### src/rtl/rs_pkg.sv
// rs_pkg: shared reservation-station sizing constants and entry index type
package rs_pkg;
  localparam int RS_WIDTH = 16;
  localparam int DISPATCH_WIDTH = 3;
  localparam int RS_IDX_W = $clog2(RS_WIDTH);
  localparam int RS_CNT_W = $clog2(RS_WIDTH + 1);
  typedef logic [RS_IDX_W-1:0] rs_idx_t;
endpackage

### src/rtl/onehot_enc.sv
// onehot_enc: one-hot (or zero) vector to binary index plus valid; index is 0 when no bit set
module onehot_enc import rs_pkg::*; #(
  parameter int W = RS_WIDTH,
  parameter int IW = $clog2(W)
) (
  input  logic [W-1:0]  i_onehot,
  output logic [IW-1:0] o_idx,
  output logic          o_valid
);
  assign o_valid = |i_onehot;
  always_comb begin
    o_idx = '0;
    for (int i = 0; i < W; i++) if (i_onehot[i]) o_idx = o_idx | IW'(i);
  end
endmodule

### src/rtl/rs_free_tracker.sv
// rs_free_tracker: RS free-entry vector with grant-driven allocation, release, flush and stall.
// Define RS_FREE_TRACKER_CHECK_EN to enable the sticky protocol error flag o_err.
module rs_free_tracker import rs_pkg::*; #(
  parameter int WIDTH = RS_WIDTH,
  parameter int REQS = DISPATCH_WIDTH,
  localparam int IDX_W = $clog2(WIDTH),
  localparam int CNT_W = $clog2(WIDTH + 1)
) (
  input  logic                    i_clock,
  input  logic                    i_reset,
  output logic [WIDTH-1:0]        o_free_vec,
  input  logic [REQS*WIDTH-1:0]   i_gnt_bus,
  input  logic [REQS-1:0]         i_alloc_valid,
  output logic [REQS-1:0]         o_alloc_ok,
  output logic [REQS*IDX_W-1:0]   o_alloc_idx,
  input  logic [WIDTH-1:0]        i_release_mask,
  input  logic                    i_flush,
  output logic [CNT_W-1:0]        o_free_cnt,
  output logic                    o_stall,
  output logic                    o_err
);
  logic [WIDTH-1:0] w_slice [REQS];
  logic [REQS-1:0]  w_ok;
  logic [WIDTH-1:0] w_alloc_mask, w_next, r_free;
  logic [CNT_W-1:0] r_cnt;

  function automatic logic [CNT_W-1:0] popcnt(input logic [WIDTH-1:0] v);
    popcnt = '0;
    for (int i = 0; i < WIDTH; i++) popcnt = popcnt + CNT_W'(v[i]);
  endfunction

  for (genvar k = 0; k < REQS; k++) begin : g_slot
    assign w_slice[k] = i_gnt_bus[(k+1)*WIDTH-1 -: WIDTH];
    onehot_enc #(.W(WIDTH), .IW(IDX_W)) u_enc (
      .i_onehot(w_slice[k]),
      .o_idx   (o_alloc_idx[k*IDX_W +: IDX_W]),
      .o_valid (w_ok[k])
    );
  end
  assign o_alloc_ok = w_ok;

  always_comb begin
    w_alloc_mask = '0;
    for (int k = 0; k < REQS; k++) w_alloc_mask = w_alloc_mask | (w_slice[k] & {WIDTH{i_alloc_valid[k]}});
  end
  // release is OR-ed after the alloc clear so it wins on a shared bit
  assign w_next = i_flush ? '1 : (r_free & ~w_alloc_mask) | i_release_mask;

  always_ff @(posedge i_clock) begin
    if (i_reset) begin
      r_free <= '1;
      r_cnt  <= CNT_W'(WIDTH);
    end else begin
      r_free <= w_next;
      r_cnt  <= popcnt(w_next);
    end
  end

  assign o_free_vec = r_free;
  assign o_free_cnt = r_cnt;
  assign o_stall    = int'(r_cnt) < REQS;

`ifdef RS_FREE_TRACKER_CHECK_EN
  logic             w_multi, w_overlap, w_busy_gnt, w_dup_rel, w_not_therm, w_no_gnt, w_bad, r_err;
  logic [WIDTH-1:0] w_seen;
  always_comb begin
    w_multi    = 1'b0;
    w_overlap  = 1'b0;
    w_busy_gnt = 1'b0;
    w_seen     = '0;
    for (int k = 0; k < REQS; k++) begin
      w_multi    = w_multi | (|(w_slice[k] & (w_slice[k] - WIDTH'(1))));
      w_overlap  = w_overlap | (|(w_slice[k] & w_seen));
      w_busy_gnt = w_busy_gnt | (|(w_slice[k] & ~r_free));
      w_seen     = w_seen | w_slice[k];
    end
  end
  assign w_dup_rel   = |(i_release_mask & r_free);
  assign w_not_therm = |(i_alloc_valid & (i_alloc_valid + REQS'(1)));
  assign w_no_gnt    = |(i_alloc_valid & ~w_ok);
  assign w_bad       = w_multi | w_overlap | w_busy_gnt | w_dup_rel | w_not_therm | w_no_gnt;
  always_ff @(posedge i_clock) r_err <= i_reset ? 1'b0 : (r_err | w_bad);
  assign o_err = r_err;
`ifndef SYNTHESIS
  int unsigned r_cyc;
  always_ff @(posedge i_clock) begin
    r_cyc <= i_reset ? 0 : r_cyc + 1;
    if (!i_reset && w_bad)
      $display("rs_free_tracker: cycle %0d protocol error multi=%0b overlap=%0b busy_gnt=%0b dup_rel=%0b not_therm=%0b no_gnt=%0b",
               r_cyc, w_multi, w_overlap, w_busy_gnt, w_dup_rel, w_not_therm, w_no_gnt);
  end
`endif
`else
  assign o_err = 1'b0;
`endif
endmodule

### config.mk
export PLATFORM = ihp-sg13g2
export DESIGN_NAME = rs_free_tracker
export DESIGN_NICKNAME = d
export VERILOG_FILES = /design/src/rtl/rs_pkg.sv /design/src/rtl/onehot_enc.sv /design/src/rtl/rs_free_tracker.sv
export SDC_FILE = /design/constraint.sdc
export NUM_CORES = 1
export LEC_CHECK = 0
export BUFFER_PORTS_ARGS = -buffer_cell sg13g2_buf_2
export CAP_MARGIN = 20
export CORE_MARGIN = 20
export CORE_UTILIZATION = 54
export DETAILED_ROUTE_END_ITERATION = 8
export PLACE_DENSITY = 0.86
export SETUP_SLACK_MARGIN = 0.1
export SLEW_MARGIN = 20
export SYNTH_ARGS = -nofsm -noshare
export SYNTH_HDL_FRONTEND = slang
export SYNTH_SLANG_ARGS = --single-unit
### constraint.sdc
create_clock -name i_clock -period 5.22 [get_ports i_clock]
set_clock_uncertainty 0.15 [all_clocks]
set_input_delay 1.044 -clock i_clock [delete_from_list [all_inputs] [get_ports i_clock]]
set_output_delay 1.044 -clock i_clock [all_outputs]
set_load 0.1 [all_outputs]
==> out/qor.yml, run 1 <==
floorplanning:
  dieWidth_um: 125
  io_pins: 108
  start_util_pct: 58.1
  num_rows: 21
  dieArea_um2: 15600
  n_tap_cell: 0
  die_h_um: 125
  core_area_um2: 6710
global_routing:
  grt_pass1_wl_um: 18000
  grtUsageTotal_pct: 10.2
  grt_max_degree: 9
  grt_overflow_total: 0
  antenna_found_initial: 0
  first_global_vias: 2752
power:
  internal_power_uw: 337
  ir_drop_v: 0.000943
  p_switching_uw: 210
  comb_power_share_pct: 43.8
  power_density_nw_per_um2: 108
  clock_power_share_pct: 14.1
  p_leak_uw: 0.125
  pwr-share-seq_pct: 42.1
  swShare_pct: 38.3
routing:
  routed_via_density: 6.36
  antenna_left: 0
  dr_wl_metal3_um: 5360
  wirelength_um: 11900
  wl_metal4_um: 714
  wl_metal2_um: 5770
  vias: 2873
  drt_iter0_markers: 191
  drt-pass1-iter-count: 4
  wl_per_cell_um: 26.4
  route.detailed.drc: 0
yosys:
  yosys.area.top_type_share_pct: 26.4
  syn-instance-count: 319
  ys_ff_latch: 21
  synthTopCellsByArea: "dfrbpq_1 (26%), nand2_1 (11%), nor4_1 (7.8%)"
  synth_compound_area_share_pct: 15.6
  synthMuxAreaShare_pct: 0.466
  syn_area_um2: 3890
  synth_top_cell_by_area: "dfrbpq_1"
  synth_comb_area_leader: "simple AND/OR/NAND/NOR gates"
  seq_area_frac_synth_pct: 26.4
  synth.top_cells.by_count: "nand2_1 (59), nand3_1 (31), nor4_1 (28)"
  synth_most_common_cell: "nand2_1"
  synth.distinct_cells: 29
  post_synth.cell_area_avg_um2: 12.2
  ys_warn_count: 1
  ys.flop_type: "dfrbpq_1"
  yosys.area_share.simple_pct: 49.4
  synth_xor_area_share_pct: 4.10
place:
  postPlaceCellArea_um2: 4980
  place_inst: 444
  gp_congestion: 0.599
  port_buffers: 106
  dp.final_hpwl_um: 10300
sta:
  period_needed_ns: 3.78
  rsz0062_at_grt: "no"
  relSlewSlack_pct: 83.9
  fmax_mhz: 264
  setup_violations: 0
  setup_tns_ns: 0
  slew_viol_final: 0
  finalHoldViolCount: 0
  fanout_violations: 0
  worstMarginPinSlew_ns: 0.405
  min_period_over_period_pct: 72.4
setup_path:
  cp_max_fo: 7
  critPathCaptureType: "flip-flop"
  crit_buf_inv: 2
  worstPathRequired_ns: 5.14
  crit_slowest_cell: "a221oi_1"
  crit_family: "simple AND/OR/NAND/NOR gates"
  cpPeakStageDelay_ns: 0.40
  worstPathArrival_ns: 3.70
  path_cells: "buf_2, buf_1, a22oi_1, nand3_1, a221oi_1, or4_1, nand4_1, and4_1, or4_1, a21o_1, and2_1, a221oi_1, and4_1, nor4_2"
  cp-start-kind: "input port"
  worst-setup-path-type: "in -> reg"
clocking:
  holdBufCountCts: 0
  clock-sinks: 21
  cts_max_level: 2
  cts-root-buf: "buf_4"
  clock_latency_ns: 0.19
  cts_buffers: 5
  cts_tree: "done"
  postCtsSetupBuffers: 0
  cts.clk_slew.worst_paths_ns: 0.05
  ctsResizeCount: 0
  cts_buffer_depth: 2
finish:
  final_area_um2: 5060
  area_growth_pct: 30.1
  nets: 521
  final_cells: 452
  drive_gt1_share_pct: 24.8
  num_antenna_cells: 0
job:
  max_cap_violations: 0
min_path:
  hold_path.class: "reg -> reg"
status:
  status: "completed"
## kinds of logic (layout without fill, tap and decap cells)
kind of cell / Yosys count / count (layout)
compound gates: 55 / 55
mux: 1 / 1
flops: 21 / 21
xor+xnor: 11 / 11
other cells: 2 / 22
simple gates: 210 / 210
buf+inv: 19 / 132
## through the flow
stage | hold WS (ns) | utilization, % | setup WS (ns) | power [µW]
floorplan | 0.446 | - | 1.85 | 406
global placement | 0.185 | 74.2 | 1.56 | 464
detailed placement | 0.191 | 74.2 | 1.33 | 470
CTS | 0.205 | 75.5 | 1.48 | 546
global route | 0.231 | 75.5 | 1.18 | 572
finish | 0.197 | 75.5 | 1.44 | 547
## power by group through the flow
stage	Combinational, µW	Clock (µW)	Sequential, µW
after floorplan	114	0	292
after global placement	231	0	232
after detailed placement	237	0	233
after CTS	238	77.7	230
after global routing	256	84.9	231
final	240	77.0	230
## final timing paths
check | startpoint | to | slack (ns) | depth (start not counted)
setup / recovery | i_alloc_valid[1] | o_free_cnt[3] | 1.44 | 14
hold / removal | o_free_vec[10] | o_free_vec[10] | 0.20 | 2
setup reg to reg | o_free_vec[5] | o_free_cnt[3] | 2.45 | 11
hold reg to reg | o_free_vec[10] | o_free_vec[10] | 0.20 | 2
## layout by cell type, fill, tap and decap left out, types with 11 or more instances in the layout
master      n
a221oi_1   12
a22oi_1    19
and2_1     24
buf_2     106
dfrbpq_1   21
inv_1      11
nand2_1    59
nand3_1    31
nor2_1     26
nor4_1     28
o21ai_1    14
tiehi      21
## worst min-delay path: stages (launching register included)
cell and delay (ns):
dfrbpq_1 0.18, nand3_1 0.05, nand3_1 0.08
## area by class of cell
cell class	count	area [µm²]
inverters	8	43.5
fillers	358	1640
repair buffers	116	1030
clock inverters	3	16.3
tie cells	22	160
multi-input cells	277	2710
clock buffers	5	72.6
flip-flops and latches	21	1030
## state kept, by name, indices dropped and copies added (netlist names)
signal	cells
o_free_cnt	5
o_free_vec	16
## layer usage
layer	up-vias	share of wire [%]	global-route usage (%)
Metal5	-	0.60	0
Metal4	8	6.0	0.480
Metal3	144	45	16.4
Metal2	1281	48	24.9
Metal1	1440	-	-
No activity file was read; power rests on OpenSTA's default activity.
==> inputs of run 2 (changes only) <==
--- a/config.mk
+++ b/config.mk
@@ -8,9 +8,9 @@
 export BUFFER_PORTS_ARGS = -buffer_cell sg13g2_buf_2
 export CAP_MARGIN = 20
 export CORE_MARGIN = 20
-export CORE_UTILIZATION = 54
+export CORE_UTILIZATION = 46
 export DETAILED_ROUTE_END_ITERATION = 8
-export PLACE_DENSITY = 0.86
+export PLACE_DENSITY = 0.77
 export SETUP_SLACK_MARGIN = 0.1
 export SLEW_MARGIN = 20
 export SYNTH_ARGS = -nofsm -noshare
==> constraint.sdc (replaced) <==
create_clock -name i_clock -period 3.3 [get_ports i_clock]
set_clock_uncertainty 0.15 [all_clocks]
set_input_delay 0.66 -clock i_clock [delete_from_list [all_inputs] [get_ports i_clock]]
set_output_delay 0.66 -clock i_clock [all_outputs]
set_load 0.1 [all_outputs]
==> run 2 against run 1 <==
Effect of this change:
- clock power rose by 65%
- utilization shrank 11 points
- global-route usage shrank 0.96 points
- register-to-register slack worse by 1.6 ns
- count of clock-buffer cells in the layout stayed put
- flip-flop and latch count unchanged
- wire length up 0.96%
- critical path depth increased by 1
- sequential power increased by 58%
==> out/qor.yml, run 2 (same netlist as run 1, synthesis figures left out) <==
routing:
  routed_via_density: 6.22  # -2.1%
  wl_per_cell_um: 26.1  # -1.0%
  antenna_left: 0  # unchanged
  wirelength_um: 12000  # +0.96%
  route.detailed.drc: 0  # unchanged
  drt-pass1-iter-count: 5  # +1
  vias: 2869  # -0.14%
  drt_iter0_markers: 179  # -6.3%
global_routing:
  grt_pass1_wl_um: 18100  # +0.60%
  grt_use_metal4_pct: 0.108  # -0.37 points
  antenna_found_initial: 0  # unchanged
  grt_busiest_layer: "Metal2"
  grt_overflow_total: 0  # unchanged
  grt_max_degree: 9  # unchanged
  global_route.usage.metal2_pct: 21.7  # -3.1 points
  metal3_usage_pct: 15.7  # -0.70 points
  first_global_vias: 2785  # +1.2%
  grtUsageTotal_pct: 9.20  # -0.96 points
finish:
  final_cells: 461  # +2.0%
  regArea_um2: 1030  # unchanged
  layout_common_cells: "buf_2 (110), nand2_1 (59), nand3_1 (31), nor4_1 (28), nor2_1 (26)"
  largest_reg_flops: 16  # unchanged
  num_antenna_cells: 0  # unchanged
  multi_input_area_um2: 2710  # unchanged
  nets: 530  # +1.7%
  mostFrequentLayoutCell: "buf_2"
  drive_gt1_share_pct: 25.4  # +0.60 points
  area_growth_pct: 32.1
  fillerInstances: 465  # +30%
clocking:
  cts_max_level: 2  # unchanged
  cts_buffer_depth: 2  # unchanged
  holdBufCountCts: 0  # unchanged
  postCtsSetupBuffers: 0  # unchanged
  cts.clk_slew.worst_paths_ns: 0.05  # about the same
  ctsResizeCount: 0  # unchanged
  clock-sinks: 21  # unchanged
  cts_tree: "done"
  cts-root-buf: "buf_4"
  cts_buffers: 5  # unchanged
  clock_latency_ns: 0.20  # about the same
floorplanning:
  dieArea_um2: 17400  # +12%
  io_pins: 108  # unchanged
  die_h_um: 132  # +5.7%
  dieWidth_um: 132  # +5.7%
  num_rows: 23  # +9.5%
  start_util_pct: 48.9  # -9.2 points
  core_area_um2: 7970  # +19%
  n_tap_cell: 0  # unchanged
setup_path:
  cpPeakStageDelay_ns: 0.29  # -0.11 ns
  r2r_cells: 13  # +2
  critPathCaptureType: "flip-flop"
  worstPathRequired_ns: 3.23  # -1.91 ns
  crit_family: "simple AND/OR/NAND/NOR gates"
  rr_startpoint: "o_free_vec[5]"
  r2r_setup_slack_ns: 0.81  # -1.64 ns
  path_cells: "buf_2, buf_1, a22oi_1, nand3_1, a221oi_1, buf_2, or3_1, nand3_1, a221oi_1, or3_1, nand3_1, and2_1, a221oi_1, and4_1, nor4_2"
  cp.depth: 15  # +1
  cp_max_fo: 7  # unchanged
  crit_buf_inv: 3  # +1
  crit_slowest_cell: "a221oi_1"
  cp-start-kind: "input port"
  timing.rr.end: "o_free_cnt[3]"
  worstPathArrival_ns: 2.99  # -0.71 ns
  worst-setup-path-type: "in -> reg"
power:
  power_density_nw_per_um2: 171  # +58%
  p_leak_uw: 0.197  # +57%
  ir_drop_v: 0.00146  # +55%
place:
  place_inst: 448  # +0.90%
  dp.final_hpwl_um: 10400  # +0.51%
  gp_congestion: 0.612  # +2.1%
  port_buffers: 106  # unchanged
min_path:
  min_to: "o_free_vec[12]"
  hold_path.class: "reg -> reg"
  worstHoldPathCells: 2  # unchanged
  hp-start: "o_free_vec[12]"
sta:
  rsz0062_at_grt: "no"
  finalHoldViolCount: 0  # unchanged
  slew_viol_final: 0  # unchanged
  worstMarginPinSlew_ns: 0.308  # -0.0968 ns
  setup_violations: 0  # unchanged
  fmax_mhz: 327
  relSlewSlack_pct: 87.7  # +3.9 points
  fanout_violations: 0  # unchanged
  setup_tns_ns: 0  # unchanged
  period_needed_ns: 3.06
  min_period_over_period_pct: 92.6
status:
  status: "completed"
job:
  max_cap_violations: 0  # unchanged
## run 2: cell count changes in the layout (fill, tap and decap cells not counted), sizes merged
cell,change
buf,+9
## run 2: tightest hold or removal path, cell delays in order, from the launching register on
cell	delay, ns
dfrbpq_1	0.18
nand3_1	0.05
nand3_1	0.08
## run 2: layer usage
layer / vias to the layer above / wire length (µm)
Metal3: 94 / 5800
Metal1: 1459 / -
Metal5: - / 0
Metal2: 1316 / 5660
Metal4: 0 / 578
## run 2: cell type report
type | count | area share, %
Multi-Input combinational cell | 277 | 52.7
Sequential cell | 21 | 20.0
Timing Repair Buffer | 125 | 21.7
Clock inverter | 3 | 0.317
Clock buffer | 5 | 1.41
Tie cell | 22 | 3.10
Inverter | 8 | 0.847
## run 2: worst max path at each step
stage | start | to | slack, ns
5_1_grt | i_alloc_valid[2] | o_free_cnt[3] | 0.06
3_3_place_gp | i_alloc_valid[2] | o_free_cnt[3] | 0.14
4_1_cts | i_alloc_valid[2] | o_free_cnt[3] | 0.27
2_1_floorplan | i_alloc_valid[2] | o_free_cnt[3] | 0.31
6_report | i_alloc_valid[2] | o_free_cnt[3] | 0.24
3_5_place_dp | i_alloc_valid[2] | o_free_cnt[3] | 0.05
## run 2: report_power, final
group	total, µW	internal [µW]	switching, µW
registers	364	356	8.15
clock network	127	58.8	68.1
logic	387	124	262
total	878	539	339
## run 2: through the flow
stage / utilization, % / power (µW) / hold slack, ns / instance area [µm²] / setup WS [ns]
after global placement: 62.8 / 739 / 0.180 / 5000 / 0.142
after floorplan: - / 642 / 0.446 / 4040 / 0.314
after CTS: 63.9 / 873 / 0.201 / 5090 / 0.268
after detailed placement: 62.8 / 747 / 0.184 / 5000 / 0.0544
final: 64.5 / 878 / 0.200 / 5140 / 0.244
after global routing: 64.5 / 919 / 0.217 / 5140 / 0.0607
==> inputs of run 3 (changes only) <==
--- a/config.mk
+++ b/config.mk
@@ -8,9 +8,11 @@
 export BUFFER_PORTS_ARGS = -buffer_cell sg13g2_buf_2
 export CAP_MARGIN = 20
 export CORE_MARGIN = 20
-export CORE_UTILIZATION = 46
+export CORE_UTILIZATION = 43
+export CTS_CLUSTER_DIAMETER = 50
 export DETAILED_ROUTE_END_ITERATION = 8
-export PLACE_DENSITY = 0.77
+export GPL_TIMING_DRIVEN = 0
+export PLACE_DENSITY = 0.73
 export SETUP_SLACK_MARGIN = 0.1
 export SLEW_MARGIN = 20
 export SYNTH_ARGS = -nofsm -noshare
==> run 3 against run 2 <==
Effect of this change:
- cell area is 1.3% higher
- wire length is 3.7% higher
- flip-flop and latch count stayed put
- count of clock-buffer cells in the layout stayed put
- fmax is 0.56% higher
- hold slack better by 0.00050 ns
- critical path type unchanged
==> out/qor.yml, run 3 (same netlist as run 1, synthesis figures left out) <==
finish:
  drive_gt1_share_pct: 25.2  # -0.17 points
  fin_util_pct: 60.7  # -3.8 points
  area_growth_pct: 33.8
  mostFrequentLayoutCell: "buf_2"
  num_antenna_cells: 0  # unchanged
  nets: 537  # +1.3%
  layout_common_cells: "buf_2 (110), nand2_1 (59), nand3_1 (31), nor4_1 (28), nor2_1 (26)"
  largest_reg_flops: 16  # unchanged
  final_area_um2: 5210  # +1.3%
floorplanning:
  core_area_um2: 8580  # +7.6%
  dieWidth_um: 135  # +2.4%
  die_h_um: 135  # +2.4%
  num_rows: 24  # +4.3%
  start_util_pct: 45.4  # -3.5 points
  n_tap_cell: 0  # unchanged
  dieArea_um2: 18300  # +4.8%
  io_pins: 108  # unchanged
place:
  port_buffers: 104  # -1.9%
  dp.final_hpwl_um: 10700  # +3.2%
  postPlaceCellArea_um2: 5030  # +0.58%
  gp_congestion: 0.521  # -15%
global_routing:
  first_global_vias: 2844  # +2.1%
  grt_overflow_total: 0  # unchanged
  grt_max_degree: 9  # unchanged
  grt_pass1_wl_um: 18500  # +2.3%
  grtUsageTotal_pct: 9.12  # -0.083 points
  antenna_found_initial: 0  # unchanged
job:
  max_cap_violations: 0  # unchanged
sta:
  period_needed_ns: 3.04  # -0.0170 ns
  finalHoldViolCount: 0  # unchanged
  worstMarginPinSlew_ns: 0.309  # +0.000690 ns
  hold_ws_ns: 0.200  # +0.000504 ns
  fmax_mhz: 329  # +0.56%
  fanout_violations: 0  # unchanged
  slew_viol_final: 0  # unchanged
  relSlewSlack_pct: 87.7  # about the same
  setup_violations: 0  # unchanged
  min_period_over_period_pct: 92.1  # -0.52 points
  rsz0062_at_grt: "yes"
clocking:
  clock_latency_ns: 0.19  # about the same
  cts-root-buf: "buf_4"
  cts_tree: "done"
  holdBufCountCts: 0  # unchanged
  ctsResizeCount: 0  # unchanged
  clock-sinks: 21  # unchanged
  cts_max_level: 2  # unchanged
  cts_buffers: 5  # unchanged
  cts_buffer_depth: 2  # unchanged
  cts.clk_slew.worst_paths_ns: 0.04  # about the same
setup_path:
  worstPathArrival_ns: 2.96  # -0.03 ns
  cp_max_fo: 7  # unchanged
  worstPathRequired_ns: 3.22  # about the same
  worst-setup-path-type: "in -> reg"
  path_cells: "buf_2, a22oi_1, nand3_1, a221oi_1, buf_1, o21ai_1, nand4_1, buf_4, mux2_1, or4_1, a21o_1, and2_1, a221oi_1, buf_2, and4_1, nor4_2"
  cp-start-kind: "input port"
  cpPeakStageDelay_ns: 0.33  # +0.04 ns
  critPathCaptureType: "flip-flop"
  crit_slowest_cell: "a221oi_1"
routing:
  vias: 2860  # -0.31%
  route.detailed.drc: 0  # unchanged
  routed_via_density: 6.11  # -1.8%
  wl_per_cell_um: 26.7  # +2.1%
  drt-pass1-iter-count: 4  # -1
  wirelength_um: 12500  # +3.7%
  antenna_left: 0  # unchanged
  drt_iter0_markers: 240  # +34%
power:
  ir_drop_v: 0.00223  # +53%
  power_density_nw_per_um2: 168  # -1.3%
  power_uw: 878  # about the same
  p_leak_uw: 0.231  # +17%
status:
  status: "completed"
min_path:
  hold_path.class: "reg -> reg"
run 3: what timing repair did:
item | CTS | global route
pin swaps | 3 | 4
endpoints found under the setup margin | 3 | 3
setup buffers | 4 | 6
run 3: stage by stage:
stage / setup WS [ns] / TNS (ns) / cells
6_report: 0.261 / 0 / 468
5_1_grt: 0.0666 / 0 / 468
4_1_cts: 0.202 / 0 / 462
3_5_place_dp: -0.187 / -0.443 / 450
3_3_place_gp: -0.0731 / -0.104 / 443
2_1_floorplan: 0.314 / 0 / 339
run 3: cell type report:
type                       count  area [µm²]
buffer                        11        98.0
clock buffer                   5        72.6
clock inverter                 3        16.3
fill                         507        3370
inverter                       8        43.5
multi-input combinational    277        2710
sequential                    21        1030
tie                           22         160
timing repair buffer         121        1080
run 3: critical path: cells and delay by family:
family                 cells  cell delay [ns]
AOI/OAI and AO/OA          5             0.84
buffers and inverters      4             0.47
and+or+nand+nor            6             0.83
muxes                      1             0.17
run 3: per-layer routing:
layer	routed length (µm)	vias up	GRT usage (%)
Metal5	0	-	0
Metal3	6050	105	15.3
Metal1	-	1476	-
Metal2	5930	1279	21.9
Metal4	499	0	0.0262
run 3: final timing paths:
check | slack [ns] | start | endpoint | cells after the start
worst max-delay path | 0.26 | i_alloc_valid[1] | o_free_cnt[3] | 16
worst min-delay path | 0.20 | o_free_vec[12] | o_free_vec[12] | 2
worst max register to register | 0.83 | o_free_vec[5] | o_free_cnt[3] | 14
worst min register to register | 0.20 | o_free_vec[12] | o_free_vec[12] | 2
run 3: report_power, final:
part,internal [µW],total [µW],switching (µW)
Sequential,356,364,7.98
Combinational,127,389,263
Clock,58.7,124,65.3
